<file path="src/rtl/pattern_rotator_sequencer.sv">
// rtl/pattern_rotator_sequencer.sv - prescaled rotate/bounce/hold pattern sequencer
//
// Latches a W-bit pattern and steps its rotation amount once per prescaled tick.
// The tick is a clock enable derived from a DIV = CLK_HZ/STEP_HZ prescaler.
//
// Ports:
//   i_clk      system clock
//   i_reset    asynchronous, active-high reset
//   i_dat_in   pattern to latch
//   i_load     1-cycle strobe: latch i_dat_in and restart the sequence
//   i_run      1 = prescaler counts and steps occur, 0 = frozen
//   i_mode     00 rot-left, 01 rot-right, 10 bounce, 11 hold
//   o_dat_out  registered rotated pattern
//   o_amt      current rotation amount
//   o_dir      0 = left/up, 1 = right/down
//   o_tick     1-cycle pulse on each step edge
module pattern_rotator_sequencer #(
    parameter int W       = 8,
    parameter int CLK_HZ  = 100000000,
    parameter int STEP_HZ = 1
) (
    input  logic                 i_clk,
    input  logic                 i_reset,
    input  logic [W-1:0]         i_dat_in,
    input  logic                 i_load,
    input  logic                 i_run,
    input  logic [1:0]           i_mode,
    output logic [W-1:0]         o_dat_out,
    output logic [$clog2(W)-1:0] o_amt,
    output logic                 o_dir,
    output logic                 o_tick
);
    localparam int AW  = $clog2(W);
    localparam int DIV = CLK_HZ / STEP_HZ;
    localparam int CW  = $clog2(DIV);

    localparam logic [AW-1:0] AMT_MAX  = AW'(W - 1);
    localparam logic [AW-1:0] AMT_TURN = AW'(W - 2);
    localparam logic [CW-1:0] CNT_MAX  = CW'(DIV - 1);

    typedef enum logic [1:0] {
        MODE_ROTL   = 2'b00,
        MODE_ROTR   = 2'b01,
        MODE_BOUNCE = 2'b10,
        MODE_HOLD   = 2'b11
    } mode_t;

    logic [W-1:0]  r_pat;
    logic [W-1:0]  r_dat_out;
    logic [AW-1:0] r_amt;
    logic          r_dir;
    logic          r_tick;
    logic [CW-1:0] r_cnt;

    mode_t         w_mode;
    logic          w_wrap;
    logic          w_step;
    logic [AW-1:0] w_amt_next;
    logic          w_dir_next;
    logic [W-1:0]  w_rot;

    // Rotations via a doubled copy of the pattern so the wrapped bits fall into place.
    function automatic logic [W-1:0] f_rotl(input logic [W-1:0] p, input logic [AW-1:0] a);
        logic [2*W-1:0] t;
        t = {p, p} << a;
        return t[2*W-1:W];
    endfunction

    function automatic logic [W-1:0] f_rotr(input logic [W-1:0] p, input logic [AW-1:0] a);
        logic [2*W-1:0] t;
        t = {p, p} >> a;
        return t[W-1:0];
    endfunction

    always_comb begin
        w_mode     = mode_t'(i_mode);
        w_wrap     = (r_cnt == CNT_MAX);
        // A load in the wrap cycle swallows the step and its tick.
        w_step     = i_run && w_wrap && !i_load;
        w_amt_next = r_amt;
        w_dir_next = r_dir;
        case (w_mode)
            MODE_ROTL: begin
                w_amt_next = r_amt + AW'(1);
                w_dir_next = 1'b0;
            end
            MODE_ROTR: begin
                w_amt_next = r_amt + AW'(1);
                w_dir_next = 1'b1;
            end
            MODE_BOUNCE: begin
                // Turn around at the endpoints without dwelling there.
                if (!r_dir) begin
                    if (r_amt == AMT_MAX) begin
                        w_amt_next = AMT_TURN;
                        w_dir_next = 1'b1;
                    end else begin
                        w_amt_next = r_amt + AW'(1);
                    end
                end else begin
                    if (r_amt == '0) begin
                        w_amt_next = AW'(1);
                        w_dir_next = 1'b0;
                    end else begin
                        w_amt_next = r_amt - AW'(1);
                    end
                end
            end
            default: begin
                w_amt_next = r_amt;
                w_dir_next = r_dir;
            end
        endcase
        w_rot = (w_mode == MODE_ROTR) ? f_rotr(r_pat, w_amt_next) : f_rotl(r_pat, w_amt_next);
    end

    always_ff @(posedge i_clk or posedge i_reset) begin
        if (i_reset) begin
            r_pat     <= '0;
            r_dat_out <= '0;
            r_amt     <= '0;
            r_dir     <= 1'b0;
            r_tick    <= 1'b0;
            r_cnt     <= '0;
        end else begin
            r_tick <= w_step;
            if (i_load) begin
                r_cnt     <= '0;
                r_pat     <= i_dat_in;
                r_amt     <= '0;
                r_dir     <= (w_mode == MODE_ROTR);
                r_dat_out <= i_dat_in;
            end else if (!i_run) begin
                r_cnt <= '0;
            end else begin
                r_cnt <= w_wrap ? '0 : r_cnt + CW'(1);
                // Hold mode still ticks but must not recompute dat_out from amt.
                if (w_wrap && w_mode != MODE_HOLD) begin
                    r_amt     <= w_amt_next;
                    r_dir     <= w_dir_next;
                    r_dat_out <= w_rot;
                end
            end
        end
    end

    assign o_dat_out = r_dat_out;
    assign o_amt     = r_amt;
    assign o_dir     = r_dir;
    assign o_tick    = r_tick;
endmodule

</file>
<file path="config.mk">
export PLATFORM = asap7
export DESIGN_NAME = pattern_rotator_sequencer
export DESIGN_NICKNAME = d
export VERILOG_FILES = /design/src/rtl/pattern_rotator_sequencer.sv
export SDC_FILE = /design/constraint.sdc
export NUM_CORES = 1
export LEC_CHECK = 0
export ABC_AREA = 0
export BUFFER_PORTS_ARGS = -buffer_cell BUFx2_ASAP7_75t_R
export CAP_MARGIN = 5
export CORE_ASPECT_RATIO = 1.25
export CORE_MARGIN = 1.2
export CORE_UTILIZATION = 33
export CORNER = BC
export DETAILED_ROUTE_END_ITERATION = 8
export PLACE_DENSITY = 0.62
export SYNTH_ARGS = -nofsm -noshare
export SYNTH_HDL_FRONTEND = slang
export SYNTH_SLANG_ARGS = --single-unit
</file>
<file path="constraint.sdc">
# times in ps, capacitances in fF
create_clock -name i_clk -period 750 [get_ports i_clk]
set_input_delay 150 -clock i_clk [delete_from_list [all_inputs] [get_ports i_clk]]
set_output_delay 150 -clock i_clk [all_outputs]
set_load 5 [all_outputs]
</file>
==> results of run 1 <==
-- synthesized netlist by cell type --
cell type and number:
OA222x2_ASAP7_75t_R 1, AOI21x1_ASAP7_75t_R 6, BUFx2_ASAP7_75t_R 18, NOR2x1_ASAP7_75t_R 3
OR5x1_ASAP7_75t_R 6, OR4x2_ASAP7_75t_R 1, AND3x1_ASAP7_75t_R 26, TIEHIx1_ASAP7_75t_R 1
AND2x2_ASAP7_75t_R 14, OAI22x1_ASAP7_75t_R 2, OR3x1_ASAP7_75t_R 20, DFFASRHQNx1_ASAP7_75t_R 48
AO32x1_ASAP7_75t_R 1, OAI21x1_ASAP7_75t_R 4, OA221x2_ASAP7_75t_R 3, AO21x1_ASAP7_75t_R 17
OR4x1_ASAP7_75t_R 7, OA22x2_ASAP7_75t_R 21, XNOR2x2_ASAP7_75t_R 3, XOR2x2_ASAP7_75t_R 4
AND2x4_ASAP7_75t_R 1, INVx1_ASAP7_75t_R 24, AND4x1_ASAP7_75t_R 10, OA31x2_ASAP7_75t_R 1
OA211x2_ASAP7_75t_R 7, NOR3x1_ASAP7_75t_R 2, AOI22x1_ASAP7_75t_R 4, OR3x2_ASAP7_75t_R 1
NAND2x1_ASAP7_75t_R 36, OR2x2_ASAP7_75t_R 15, OA21x2_ASAP7_75t_R 19, AO211x2_ASAP7_75t_R 3
AO31x2_ASAP7_75t_R 1
-- per-layer routing --
layer  track usage [%]  up-vias  wire length, µm
M7                   0        -                0
M6                   0        0                0
M5               1.528        0               25
M4               1.228       22               53
M3               12.58      140              505
M2               11.86     1932              347
M1                   -     1267                -
-- final cells by class --
| cell class | count | area [µm²] | area share [%] |
|---|---|---|---|
| multi-input cells | 239 | 25.70 | 48.86 |
| flip-flops and latches | 48 | 18.20 | 34.59 |
| well taps | 96 | 2.799 | 5.322 |
| tie cells | 48 | 2.100 | 3.991 |
| repair buffers | 27 | 1.983 | 3.769 |
| inverters | 24 | 1.050 | 1.996 |
| clock buffers | 5 | 0.5103 | 0.9701 |
| clock inverters | 3 | 0.2624 | 0.4989 |
-- worst max-delay path, cell delays in order --
cell	delay [ps]
BUFx2_ASAP7_75t_R	19
INVx1_ASAP7_75t_R	26
OA21x2_ASAP7_75t_R	28
OR3x1_ASAP7_75t_R	23
OR3x1_ASAP7_75t_R	51
OA211x2_ASAP7_75t_R	48
OA22x2_ASAP7_75t_R	23
AOI22x1_ASAP7_75t_R	11
OA21x2_ASAP7_75t_R	18
-- logic make-up (layout without fill, tap and decap cells) --
group | Yosys count | in the layout | share of synthesized area [%]
and+or+nand+nor | 142 | 142 | 28.27
AOI/OAI and AO/OA | 90 | 90 | 24.81
DFF | 48 | 48 | 39.29
buffers and inverters | 42 | 59 | 5.101
xor gates and xnor gates | 7 | 7 | 2.424
other | 1 | 48 | 0.09446
-- placed cells by master, fill, tap and decap left out, types with 10 or more instances in the layout --
cell and count:
INVx1_ASAP7_75t_R 24, BUFx2_ASAP7_75t_R 26, AO21x1_ASAP7_75t_R 17, NAND2x1_ASAP7_75t_R 36, TIEHIx1_ASAP7_75t_R 48, AND3x1_ASAP7_75t_R 26
AND2x2_ASAP7_75t_R 14, OA22x2_ASAP7_75t_R 21, AND4x1_ASAP7_75t_R 10, OR3x1_ASAP7_75t_R 20, DFFASRHQNx1_ASAP7_75t_R 48, OR2x2_ASAP7_75t_R 15
OA21x2_ASAP7_75t_R 19
-- registers in the layout, summed over array words and instances (netlist names) --
name	cells
o_amt	3
o_dat_out	8
o_dir	1
o_tick	1
r_cnt	27
r_pat	8
-- worst min-delay path by stage --
stage,startpoint,to,slack (ps),cells after the start
finish,r_cnt[7]$_DFF_PP0_,r_cnt[7]$_DFF_PP0_,48,2
global route,r_cnt[7]$_DFF_PP0_,r_cnt[7]$_DFF_PP0_,49,2
CTS,r_cnt[7]$_DFF_PP0_,r_cnt[7]$_DFF_PP0_,48,2
detailed placement,r_cnt[7]$_DFF_PP0_,r_cnt[7]$_DFF_PP0_,47,2
global placement,r_cnt[7]$_DFF_PP0_,r_cnt[7]$_DFF_PP0_,47,2
floorplan,r_cnt[7]$_DFF_PP0_,r_cnt[7]$_DFF_PP0_,46,2
-- metrics by stage --
step	total power [mW]	std cells	cell area [µm²]	hold WS (ps)	utilization, %
final	0.1670	490	52.60	48.28	38.55
after global routing	0.1729	490	52.60	49.43	38.55
after CTS	0.1678	490	52.60	48.14	38.55
after detailed placement	0.1146	482	51.83	47.24	37.98
after global placement	0.1145	482	51.83	47.37	37.98
after floorplan	0.1076	377	48.36	45.94	-
-- power groups by stage --
stage,sequential [mW],combinational [mW],clock (mW)
floorplan,0.0707,0.0369,0
finish,0.0704,0.0422,0.0544
global placement,0.0724,0.0420,0
CTS,0.0704,0.0422,0.0552
global route,0.0707,0.0441,0.0581
detailed placement,0.0725,0.0421,0
==> metrics list, run 1 <==
* Part of the cycle the worst path needs: 49.13%
* Post-CTS clock slew at the launch and capture registers of the worst setup and hold paths: 22 ps
* Effective utilization at floorplan: 33.93%
- At the end of routability-driven placement, the weighted congestion stood at 0.5326.
* Detailed-routing iteration count for the pre-antenna-repair pass: 3
- Clock sink count: 48
- Leading cell types by total area after synthesis: DFFASRHQNx1_ASAP7_75t_R 39%, NAND2x1_ASAP7_75t_R 6.8%, OA22x2_ASAP7_75t_R 6.6%
- Data arrives at the worst endpoint at 400 ps.
- Mapped cell area: 46.31 µm²
- Minimum setup slack among reg-to-reg paths: 408 ps
* Syn. warnings: 1
* First-pass GRT wire length: 1509 µm
- The min-delay analysis places its worst path in the category register to register.
- The die is 15.64 µm tall.
* Clock latency on the worst-skew pair: 44 ps
- In this run the worst setup path begins at i_mode[1].
- Post-placement worst setup slack: 340.4 ps
- Clk_skew: 3.082 ps
* Number of DRC violations after detailed-routing iteration 0: 140
- Net switching power: 62.96 µW
- Internal power comes to 104.0 µW.
- Synthesis-to-finish area growth: 13.60%
- Clock buffers created by TritonCTS: 5
* Post-Synthesis Mean Instance Area: 0.1403 µm²
* Share of the synthesized area in the top cell type: 39.29%
* All-layer global routing usage: 5.654%
- Cell type contributing the most total cell area after synthesis: DFFASRHQNx1_ASAP7_75t_R
* WL/cell: 1.900 µm
* Net total in the final layout: 407
- Detailed placement ended at an HPWL of 674.1 µm.
- Fraction of final layout cells sized beyond drive strength 1: 32.99%
* Crit. End Element: register
- Core ar.: 136.5 µm²
- Fill cells in the final layout number 686.
- CTS root buf: BUFx4_ASAP7_75t_R
- Run status: completed
- Worst-path maximum fanout: 16
- STA classifies the critical path startpoint as an input port.
* Seq/Total Area, Yosys: 39.29%
- Maximum buffer depth of the clock tree: 2
* Transition time of the tightest slew-check pin: 174.3 ps
- Hold repair after CTS inserted 0 buffers.
- The worst-case IR drop observed on VDD is 1.348 mV.
- Destination of the critical timing path: o_dat_out[7]$_DFFE_PP0P_
* H-tree Lvls: 2
- Number of setup violations in the final report: 0
- Number of primary I/O pins: 27
* DRC Markers: 0
- Via density per instance: 6.859
* Number of instances resized during post-cts repair: 0
- Number of distinct library cells after synthesis: 33
- Across the run, the number of max-cap violations was 0.
- Static leakage power: 24.18 nW
- Row count: 48
* Buffer count from post-CTS setup fixing: 0
- The count of nets left with antenna violations once routing finished came out at 0.
- Counting every instance in the synthesized netlist gives 330.
- Share of power burned in the clock network: 32.6%
* R2r endpoint: r_cnt[26]$_DFF_PP0_
- Launching point of the worst reg2reg path: r_cnt[0]$_DFF_PP0_
- 0 antenna diodes ended up in the layout.
* CTS tree: done
- Post-route setup TNS: 0 ps
- Final critical path time including I/O delays and setup: 368.5 ps
- STA puts the critical path data required time at 781 ps.
- Part of the power in registers: 42.1%
* Number of hold violations in the final report: 0
- Switching part of the total: 37.71%
* Max Clk Rate: 2.714 GHz
- Combinational Power Share: 25.3%
- The routed design has 931 µm of wire.
- By startpoint and endpoint, the worst setup path is classified as input port to register.
- Die area: 203.3 µm²
- In this run the power density over the cells is 3174 nW/µm².
- Number of input and output port buffers inserted: 26
- Floorplan die width: 13.00 µm
- Setup repair after global routing left no endpoint under its margin.
* Max-Slew Margin vs Limit: 45.53%
- Via total after detailed routing: 3361
* Number of global-route vias before repair: 3167
* FF-to-FF path depth: 8
- Counting flops and latches in the post-synthesis netlist gives 48.
- Setup slack on the critical path of the routed design comes to 381.5 ps.
* Final slew viol count: 0
- Largest net degree at the start of global routing: 49
- Global routing finished with a remaining overflow of 0.
(Power assumes the default switching activity.)
==> run 2, diff against run 1 <==
- ABC_AREA: 0 -> 1
- clock period: 750 -> 370 ps (I/O delays scaled with it)
==> run 2 against run 1 <==
Net effect:
- setup slack worse by 300 ps
- combinational power rose to 4.7 times the previous value
- die area up 19%
- flip-flop and latch count unchanged
- count of clock-buffer cells in the layout up 3
- total power rose to 3.0 times the previous value
- global-route usage up 0.29 points
==> metrics list, run 2 <==
- The cell internal power dissipation is 285.3 µW (+170%).
- The part of the power in combinational logic was 40.3% (+15 points).
- Part of the power in registers: 30.1% (-12 points)
- After synthesis, the largest family of logic cells by area is compound AO/OA/AOI/OAI gates.
- Derived from the worst setup path, the maximum achievable clock frequency is 3.463 GHz.
- The routed wire length is 1135 µm (+22%).
* Final antenna-violating net count: 0 (unchanged)
* Row count: 53 (+10%)
* Floorplan die width: 14.18 µm (+9.1%)
* Synth Register Bits: 48 (unchanged)
- Largest vdd supply drop: 1.859 mV (+38%)
* Delay of the slowest cell on the worst path: 85 ps (+35 ps)
* Cells along the critical path: NOR2x2, NAND2x1, AOI21x1, OAI21x1, AOI21x1, OAI21x1, AOI21x1, OAI21x1, AOI21x1
- The starting utilization of the core area was 34.11% (+0.18 points).
- The synthesized area divided by synthesized cell count is 0.1309 µm² (-6.7%).
- Number of DRC violations after detailed-routing iteration 0: 45 (-68%)
* Flip-flop count of the largest register, all copies and words added: 27 (unchanged)
* Die area: 242.7 µm² (+19%)
- All-layer global routing usage: 5.941% (+0.29 points)
- Adder-cell share of the synthesized area: 0% (unchanged)
- The synthesized area was 57.20 µm² (+24%).
- The share of the synthesized area in the top cell type is 31.81% (-7.5 points).
- Leftover overflow at the end of global routing: 0 (unchanged)
- The depth of the worst hold-timing path is 1 (-1).
* Run status: completed
* Number of hold violations in the final report: 0 (unchanged)
- Asr flop ratio synth: 100.0% (unchanged)
- Fraction of the mapped netlist area in simple logic gates: 28.50% (+0.22 points)
- The number of detailed-route iterations in the first pass came to 3 (unchanged).
- Number of primary I/O pins: 27 (unchanged)
* Cell with the largest stage delay on the worst path: DFFASRHQNx1_ASAP7_75t_R
* Worst hold path class: register to register
* Routability cong.: 0.5380 (+1.0%)
- The cell area power density is 7776 nW/µm² (+150%).
- The largest net degree at the start of global routing is 49 (unchanged).
- The maximum clock skew at final layout came to 4.129 ps (+1.047 ps).
* Crit path top cell by count: AOI21x1_ASAP7_75t_R
* Post-CTS clock slew at the launch and capture registers of the worst setup and hold paths: 23 ps (about the same)
- The maximum root-to-sink buffer count is 2 (unchanged).
- TritonCTS built the clock tree.
* WL/cell: 1.858 µm (-2.2%)
- Leading cell types by total area after synthesis: DFFASRHQNx1_ASAP7_75t_R 32%, AOI21x1_ASAP7_75t_R 13%, OAI21x1_ASAP7_75t_R 10%
- H-tree Lvls: 2 (unchanged)
- The post-placement worst setup slack is 85.88 ps (-254.5 ps).
* Transition time of the tightest slew-check pin: 146.6 ps (-27.72 ps)
- Buffer count from post-CTS setup fixing: 0 (unchanged)
- Post-CTS Hold Fix Bufs: 0 (unchanged)
* Final slew viol count: 0 (unchanged)
- Fraction of final layout cells sized beyond drive strength 1: 16.83% (-16 points)
- Worst Path Class, Setup: register to register
- The worst path in the final design needs a cycle of 288.8 ps, including I/O delays and setup.
- Largest reg by FF count: r_cnt
- Net switching power: 210.2 µW (+230%)
- FF-to-FF path depth: 9 (+1)
- First-pass GRT wire length: 1861 µm (+23%)
* Flip-flop cell with the highest count after synthesis: DFFASRHQNx1_ASAP7_75t_R
- Setup repair after global routing left no endpoint under its margin.
- The core area came to 167.7 µm² (+23%).
* Net total in the final layout: 518 (+27%)
- Via density per instance: 6.516 (-5.0%)
- The library cells used most frequently in the layout, excluding fill and tap cells, are 66 x AOI21x1_ASAP7_75t_R, 62 x NOR2x1_ASAP7_75t_R, 49 x INVx1_ASAP7_75t_R, 49 x OAI21x1_ASAP7_75t_R.
- Number of distinct library cells after synthesis: 36 (+9.1%)
- The die boundary height came to 17.12 µm (+9.4%).
- Xor and xnor fraction of the mapped netlist area: 1.708% (-0.72 points)
* DRC Markers: 0 (unchanged)
- The quantity of I/O buffers inserted on ports is 26 (unchanged).
- Clock buffers created by TritonCTS: 5 (unchanged)
- Part of the cycle the worst path needs: 78.06%
- By instance count, the leading cell after synthesis is AOI21x1_ASAP7_75t_R.
- The antenna diode instance count is 0 (unchanged).
- The count of clock tree sinks was 48 (unchanged).
* Post-DP HPWL: 879.5 µm (+30%)
- The Yosys warning count was 1 (unchanged).
- DFFASRHQNx1_ASAP7_75t_R takes more of the synthesized area than any other cell.
* Crit path DAT: 330 ps (-69 ps)
* Crit. End Element: register
* Via total after detailed routing: 3981 (+18%)
- Area fraction in compound gates after synthesis: 29.19% (+4.4 points)
* Number of global-route vias before repair: 3807 (+20%)
* Seq/Total Area, Yosys: 31.81% (-7.5 points)
* Number of instances resized during post-cts repair: 0 (unchanged)
- The clock network power share is 29.7% (-2.9 points).
- Worst-path maximum fanout: 17 (+1)
* Switching part of the total: 42.42% (+4.7 points)
- The final setup TNS was 0 ps (unchanged).
- The count of mapped cells out of synthesis was 437 (+32%).
* Critical path required time: 412 ps (-370 ps)
- Startpoint type of the worst setup path: register
* CTS root buf: BUFx4_ASAP7_75t_R
* Synthesis-to-finish area growth: 11.42%
- Clock latency on the worst-skew pair: 46 ps (about the same)
* # Max-Cap Violations: 0 (unchanged)
- The smallest setup slack after layout is 81.20 ps (-300.3 ps).
- Most common library cell in the layout ignoring fill and taps: AOI21x1_ASAP7_75t_R
* Max-Slew Margin vs Limit: 54.20% (+8.7 points)
* Leading cell types by count after synthesis: 66 x AOI21x1_ASAP7_75t_R, 62 x NOR2x1_ASAP7_75t_R, 49 x INVx1_ASAP7_75t_R, 49 x OAI21x1_ASAP7_75t_R, 48 x DFFASRHQNx1_ASAP7_75t_R
* Static leakage power: 29.23 nW (+21%)
- Number of setup violations in the final report: 0 (unchanged)
run 2: cell count changes after synthesis, moves of 12 or more:
cell / previous run / this run
OR2x2_ASAP7_75t_R: 15 / 3
NOR2x1_ASAP7_75t_R: 3 / 62
INVx1_ASAP7_75t_R: 24 / 49
OA21x2_ASAP7_75t_R: 19 / 7
AOI21x1_ASAP7_75t_R: 6 / 66
OAI21x1_ASAP7_75t_R: 4 / 49
NAND2x1_ASAP7_75t_R: 36 / 16
OR3x1_ASAP7_75t_R: 20 / 0
AND3x1_ASAP7_75t_R: 26 / 12
BUFx2_ASAP7_75t_R: 18 / 2
OA22x2_ASAP7_75t_R: 21 / 0
NOR3x1_ASAP7_75t_R: 2 / 19
run 2: cell families (layout without fill, tap and decap cells):
logic type                Yosys count  in the layout
and+or+nand+nor                   158            158
AOI/OAI and AO/OA                 149            149
buffers and inverters              75             96
DFF                                48             48
xor gates and xnor gates            6              6
other                               1             48
run 2: through the flow:
stage,hold WS [ps],instance area [µm²],util (%),total power [mW],std cells
after floorplan,40.62,59.25,-,0.3357,484
after global placement,42.20,62.31,37.16,0.3500,602
after detailed placement,42.64,62.58,37.32,0.3526,603
after CTS,43.68,63.73,38.01,0.4987,611
after global routing,45.64,63.73,38.01,0.5146,611
final,44.21,63.73,38.01,0.4956,611
run 2: power groups by stage:
| stage | logic, mW | registers, mW | clock network (mW) |
|---|---|---|---|
| 2_1_floorplan | 0.187 | 0.149 | 0 |
| 3_3_place_gp | 0.197 | 0.153 | 0 |
| 3_5_place_dp | 0.199 | 0.153 | 0 |
| 4_1_cts | 0.200 | 0.149 | 0.150 |
| 5_1_grt | 0.209 | 0.150 | 0.156 |
| 6_report | 0.199 | 0.149 | 0.147 |
run 2: final timing paths:
kind	start	endpoint	slack [ps]
max	o_amt[0]$_DFFE_PP0P_	o_dat_out[7]$_DFFE_PP0P_	81
min	r_cnt[15]$_DFF_PP0_	r_cnt[15]$_DFF_PP0_	44
max reg2reg	o_amt[0]$_DFFE_PP0P_	o_dat_out[7]$_DFFE_PP0P_	81
min reg2reg	r_cnt[15]$_DFF_PP0_	r_cnt[15]$_DFF_PP0_	44
max in group asynchronous	i_reset	r_cnt[22]$_DFF_PP0_	281
min in group asynchronous	i_reset	o_dat_out[1]$_DFFE_PP0P_	59
run 2: routing by layer:
layer  wire [µm]  global-route usage, %  vias up
M1             -                      -     1549
M2           381                  11.88     2222
M3           646                  13.47      176
M4            70                  1.339       34
M5            37                  1.860        0
M6             0                      0        0
M7             0                      0        -
run 2: critical path: cells and delay by family, from the launching register on:
kind            cells  cell delay, ps
simple gates        2              40
flops               1              85
compound gates      7             154
run 2: final cells by class:
| type | instances | area (µm²) |
|---|---|---|
| timing repair buffer | 32 | 2.595 |
| tie | 48 | 2.100 |
| multi-input combinational | 313 | 33.97 |
| inverter | 56 | 2.624 |
| sequential | 48 | 18.20 |
| tap | 106 | 3.091 |
| clock buffer | 8 | 1.152 |
| fill | 848 | 104.0 |
==> run 3, diff against run 2 <==
- clock period: 370 -> 276 ps (I/O delays scaled with it)
==> run 3 against run 2 <==
Net effect:
- clock skew down 0.97 ps
- critical path depth down 1
- largest cell class unchanged
- sequential power up 32%
- flip-flop and latch count unchanged
==> metrics list, run 3 (synthesized netlist as in run 2, its figures left out) <==
- The count of H-tree levels built during CTS came to 2 (unchanged).
* Clk_skew: 3.163 ps (-0.9663 ps)
* Clock buffers created by TritonCTS: 5 (unchanged)
- The largest net degree at the start of global routing came to 49 (unchanged).
- The M4 wirelength from detailed routing is 54 µm (-23%).
* CTS tree: done
- Multi-input combinational cell area: 33.97 µm² (unchanged)
* Final antenna-violating net count: 0 (unchanged)
* Synthesis-to-finish area growth: 11.83%
- # Max-Cap Violations: 0 (unchanged)
- Maximum buffer depth of the clock tree: 2 (unchanged)
- The top fanout value on the critical path was 17 (unchanged).
- The number of vias per cell after detailed routing was 6.412 (-1.6%).
* Max Clk Rate: 3.945 GHz (+14%)
- The antenna diode instance count is 0 (unchanged).
- Post-Place Cells: 608 (+0.83%)
* Flip-flop count of the largest register, all copies and words added: 27 (unchanged)
- The share of total power consumed by net switching was 44.59% (+2.2 points).
- The data required time at the worst endpoint came to 307 ps (-104 ps).
- The worst hold slack across all endpoints is 32.94 ps (-11.27 ps).
- The detailed-routed wire length on M3 is 649 µm (+0.46%).
* Top library cells by usage in the layout, fill and taps aside: 66 x AOI21x1_ASAP7_75t_R, 62 x NOR2x1_ASAP7_75t_R, 49 x INVx1_ASAP7_75t_R, 49 x OAI21x1_ASAP7_75t_R
- The final-layout fill cell count came to 828 (-2.4%).
- Largest reg by FF count: r_cnt
- The post-CTS repair timing setup buffer count came to 0 (unchanged).
* Post-route setup TNS: 0 ps (unchanged)
- The total number of vias was 3950 (-0.78%).
- Number of setup violations in the final report: 0 (unchanged)
- The first-pass GRT wire length came to 1892 µm (+1.7%).
- The number of detailed-route iterations in the first pass is 3 (unchanged).
- Clock sink count: 48 (unchanged)
- Final critical path time including I/O delays and setup: 253.5 ps (-35.30 ps)
- Worst hold path class: input port to register
* Largest vdd supply drop: 2.665 mV (+43%)
- WL/cell: 1.821 µm (-1.9%)
- The sequential share of power came to 30.8% (+0.7 points).
- Run status: completed
- Part of the cycle the worst path needs: 91.85% (+14 points)
* Cell with the largest stage delay on the worst path: DFFASRHQNx1_ASAP7_75t_R
- The cell internal power dissipation came to 353.1 µW (+24%).
- The routed wire length came to 1122 µm (-1.1%).
- The wire length the detailed router placed on M2 is 389 µm (+2.1%).
* Vertical die dimension: 17.12 µm (unchanged)
- The share of final-layout standard cells stronger than drive strength 1 is 17.65% (+0.82 points).
- The number of failing hold endpoints at the final stage is 0 (unchanged).
* Sum of internal, switching and leakage power: 637.3 µW (+29%)
- The number of gates resized after CTS was 0 (unchanged).
* Number of input and output port buffers inserted: 26 (unchanged)
- Combinational Power Share: 43.3% (+3.0 points)
- The core area is 167.7 µm² (unchanged).
- STA classifies the critical path endpoint as a register.
* Number of DRC violations after detailed-routing iteration 0: 57 (+27%)
- The post-detailed-route DRC marker count was 0 (unchanged).
- The width of the die was 14.18 µm (unchanged).
* Final slew viol count: 0 (unchanged)
- The final weighted congestion in routability-driven placement was 0.5202 (-3.3%).
- Static leakage power: 29.54 nW (+1.1%)
- Transition time of the tightest slew-check pin: 120.8 ps (-25.79 ps)
- The global-route total usage across every layer was 5.951% (+0.010 points).
- The endpoint arrival time on the critical path is 285 ps (-46 ps).
* Most common library cell in the layout ignoring fill and taps: AOI21x1_ASAP7_75t_R
- PwrDens: 9964 nW/µm² (+28%)
- The worst-case headroom to the max-slew limit came to 62.26% (+8.1 points).
- The count of boundary I/O pins was 27 (unchanged).
- Effective utilization at floorplan: 34.11% (unchanged)
* Die area: 242.7 µm² (unchanged)
- Number of global-route vias before repair: 3912 (+2.8%)
* Cells along the critical path: NOR2x1, NAND2x1, NOR2x2, AND2x4, NAND3x2, NAND2x2, AO21x1, AOI21x1
- The post-layout net count is 523 (+0.97%).
- Layout Cells excl Fill: 616 (+0.82%)
- Net switching power: 284.2 µW (+35%)
- The clock latency of the later-clocked register in the worst-skew pair was 45 ps (about the same).
- Delay of the slowest cell on the worst path: 54 ps (-31 ps)
* Sequential cell area in the final layout: 18.20 µm² (unchanged)
* Post-CTS clock slew at the launch and capture registers of the worst setup and hold paths: 22 ps (about the same)
- Setup repair after global routing left no endpoint under its margin.
- Leftover overflow at the end of global routing: 0 (unchanged)
- Startpoint type of the worst setup path: register
- Row count: 53 (unchanged)
- CTS placed an instance of BUFx4_ASAP7_75t_R at the clock tree root.
- The worst setup path is of the register to register kind.
* Share of power burned in the clock network: 25.9% (-3.8 points)
* Post-DP HPWL: 879.7 µm (about the same)
- The cts-stage hold buffer count is 0 (unchanged).
==> run 3: power by group through the flow <==
stage / Clock [mW] / Combinational (mW) / Sequential (mW)
finish: 0.165 / 0.276 / 0.196
global route: 0.177 / 0.289 / 0.197
CTS: 0.170 / 0.277 / 0.196
detailed placement: 0 / 0.277 / 0.202
global placement: 0 / 0.275 / 0.202
floorplan: 0 / 0.251 / 0.199
==> run 3: routing by layer <==
metal / track usage, % / share of wire (%) / vias up
M2: 11.72 / 35 / 2230
M4: 1.306 / 4.8 / 29
M5: 1.478 / 2.6 / 2
M7: 0 / 0 / -
M1: - / - / 1558
M3: 13.95 / 58 / 131
M6: 0 / 0 / 0
==> run 3: path summary, 6_finish.rpt <==
path / startpoint / to / slack (ps) / depth (start not counted)
worst min-delay path: i_dat_in[6] / r_pat[6]$_DFFE_PP0P_ / 33 / 3
worst max-delay path: r_cnt[0]$_DFF_PP0_ / r_cnt[23]$_DFF_PP0_ / 22 / 8
max in group asynchronous: i_reset / r_cnt[21]$_DFF_PP0_ / 206 / 3
worst max register to register: r_cnt[0]$_DFF_PP0_ / r_cnt[23]$_DFF_PP0_ / 22 / 8
min in group asynchronous: i_reset / o_amt[2]$_DFFE_PP0P_ / 39 / 3
worst min register to register: r_cnt[23]$_DFF_PP0_ / r_cnt[23]$_DFF_PP0_ / 43 / 1
==> run 3: final cells by class <==
type / instances / share of cell area, %
well taps: 106 / 4.832
inverters: 56 / 4.103
multi-input cells: 313 / 53.11
repair buffers: 37 / 4.832
clock inverters: 1 / 0.1140
clock buffers: 7 / 1.276
flip-flops and latches: 48 / 28.45
tie cells: 48 / 3.282
==> run 3: critical path, delay by kind of cell (launching register included) <==
family	cells	cell delay, ps
AO/OA/AOI/OAI	2	36
flip-flops	1	54
AND/OR/NAND/NOR	6	140
==> run 3: through the flow <==
| stage | setup WS, ps | cell area, µm² | utilization (%) |
|---|---|---|---|
| 2_1_floorplan | 45.99 | 59.25 | - |
| 3_3_place_gp | 27.56 | 63.07 | 37.61 |
| 3_5_place_dp | 23.58 | 63.07 | 37.61 |
| 4_1_cts | 24.84 | 63.96 | 38.14 |
| 5_1_grt | 11.47 | 63.96 | 38.14 |
| 6_report | 22.49 | 63.96 | 38.14 |
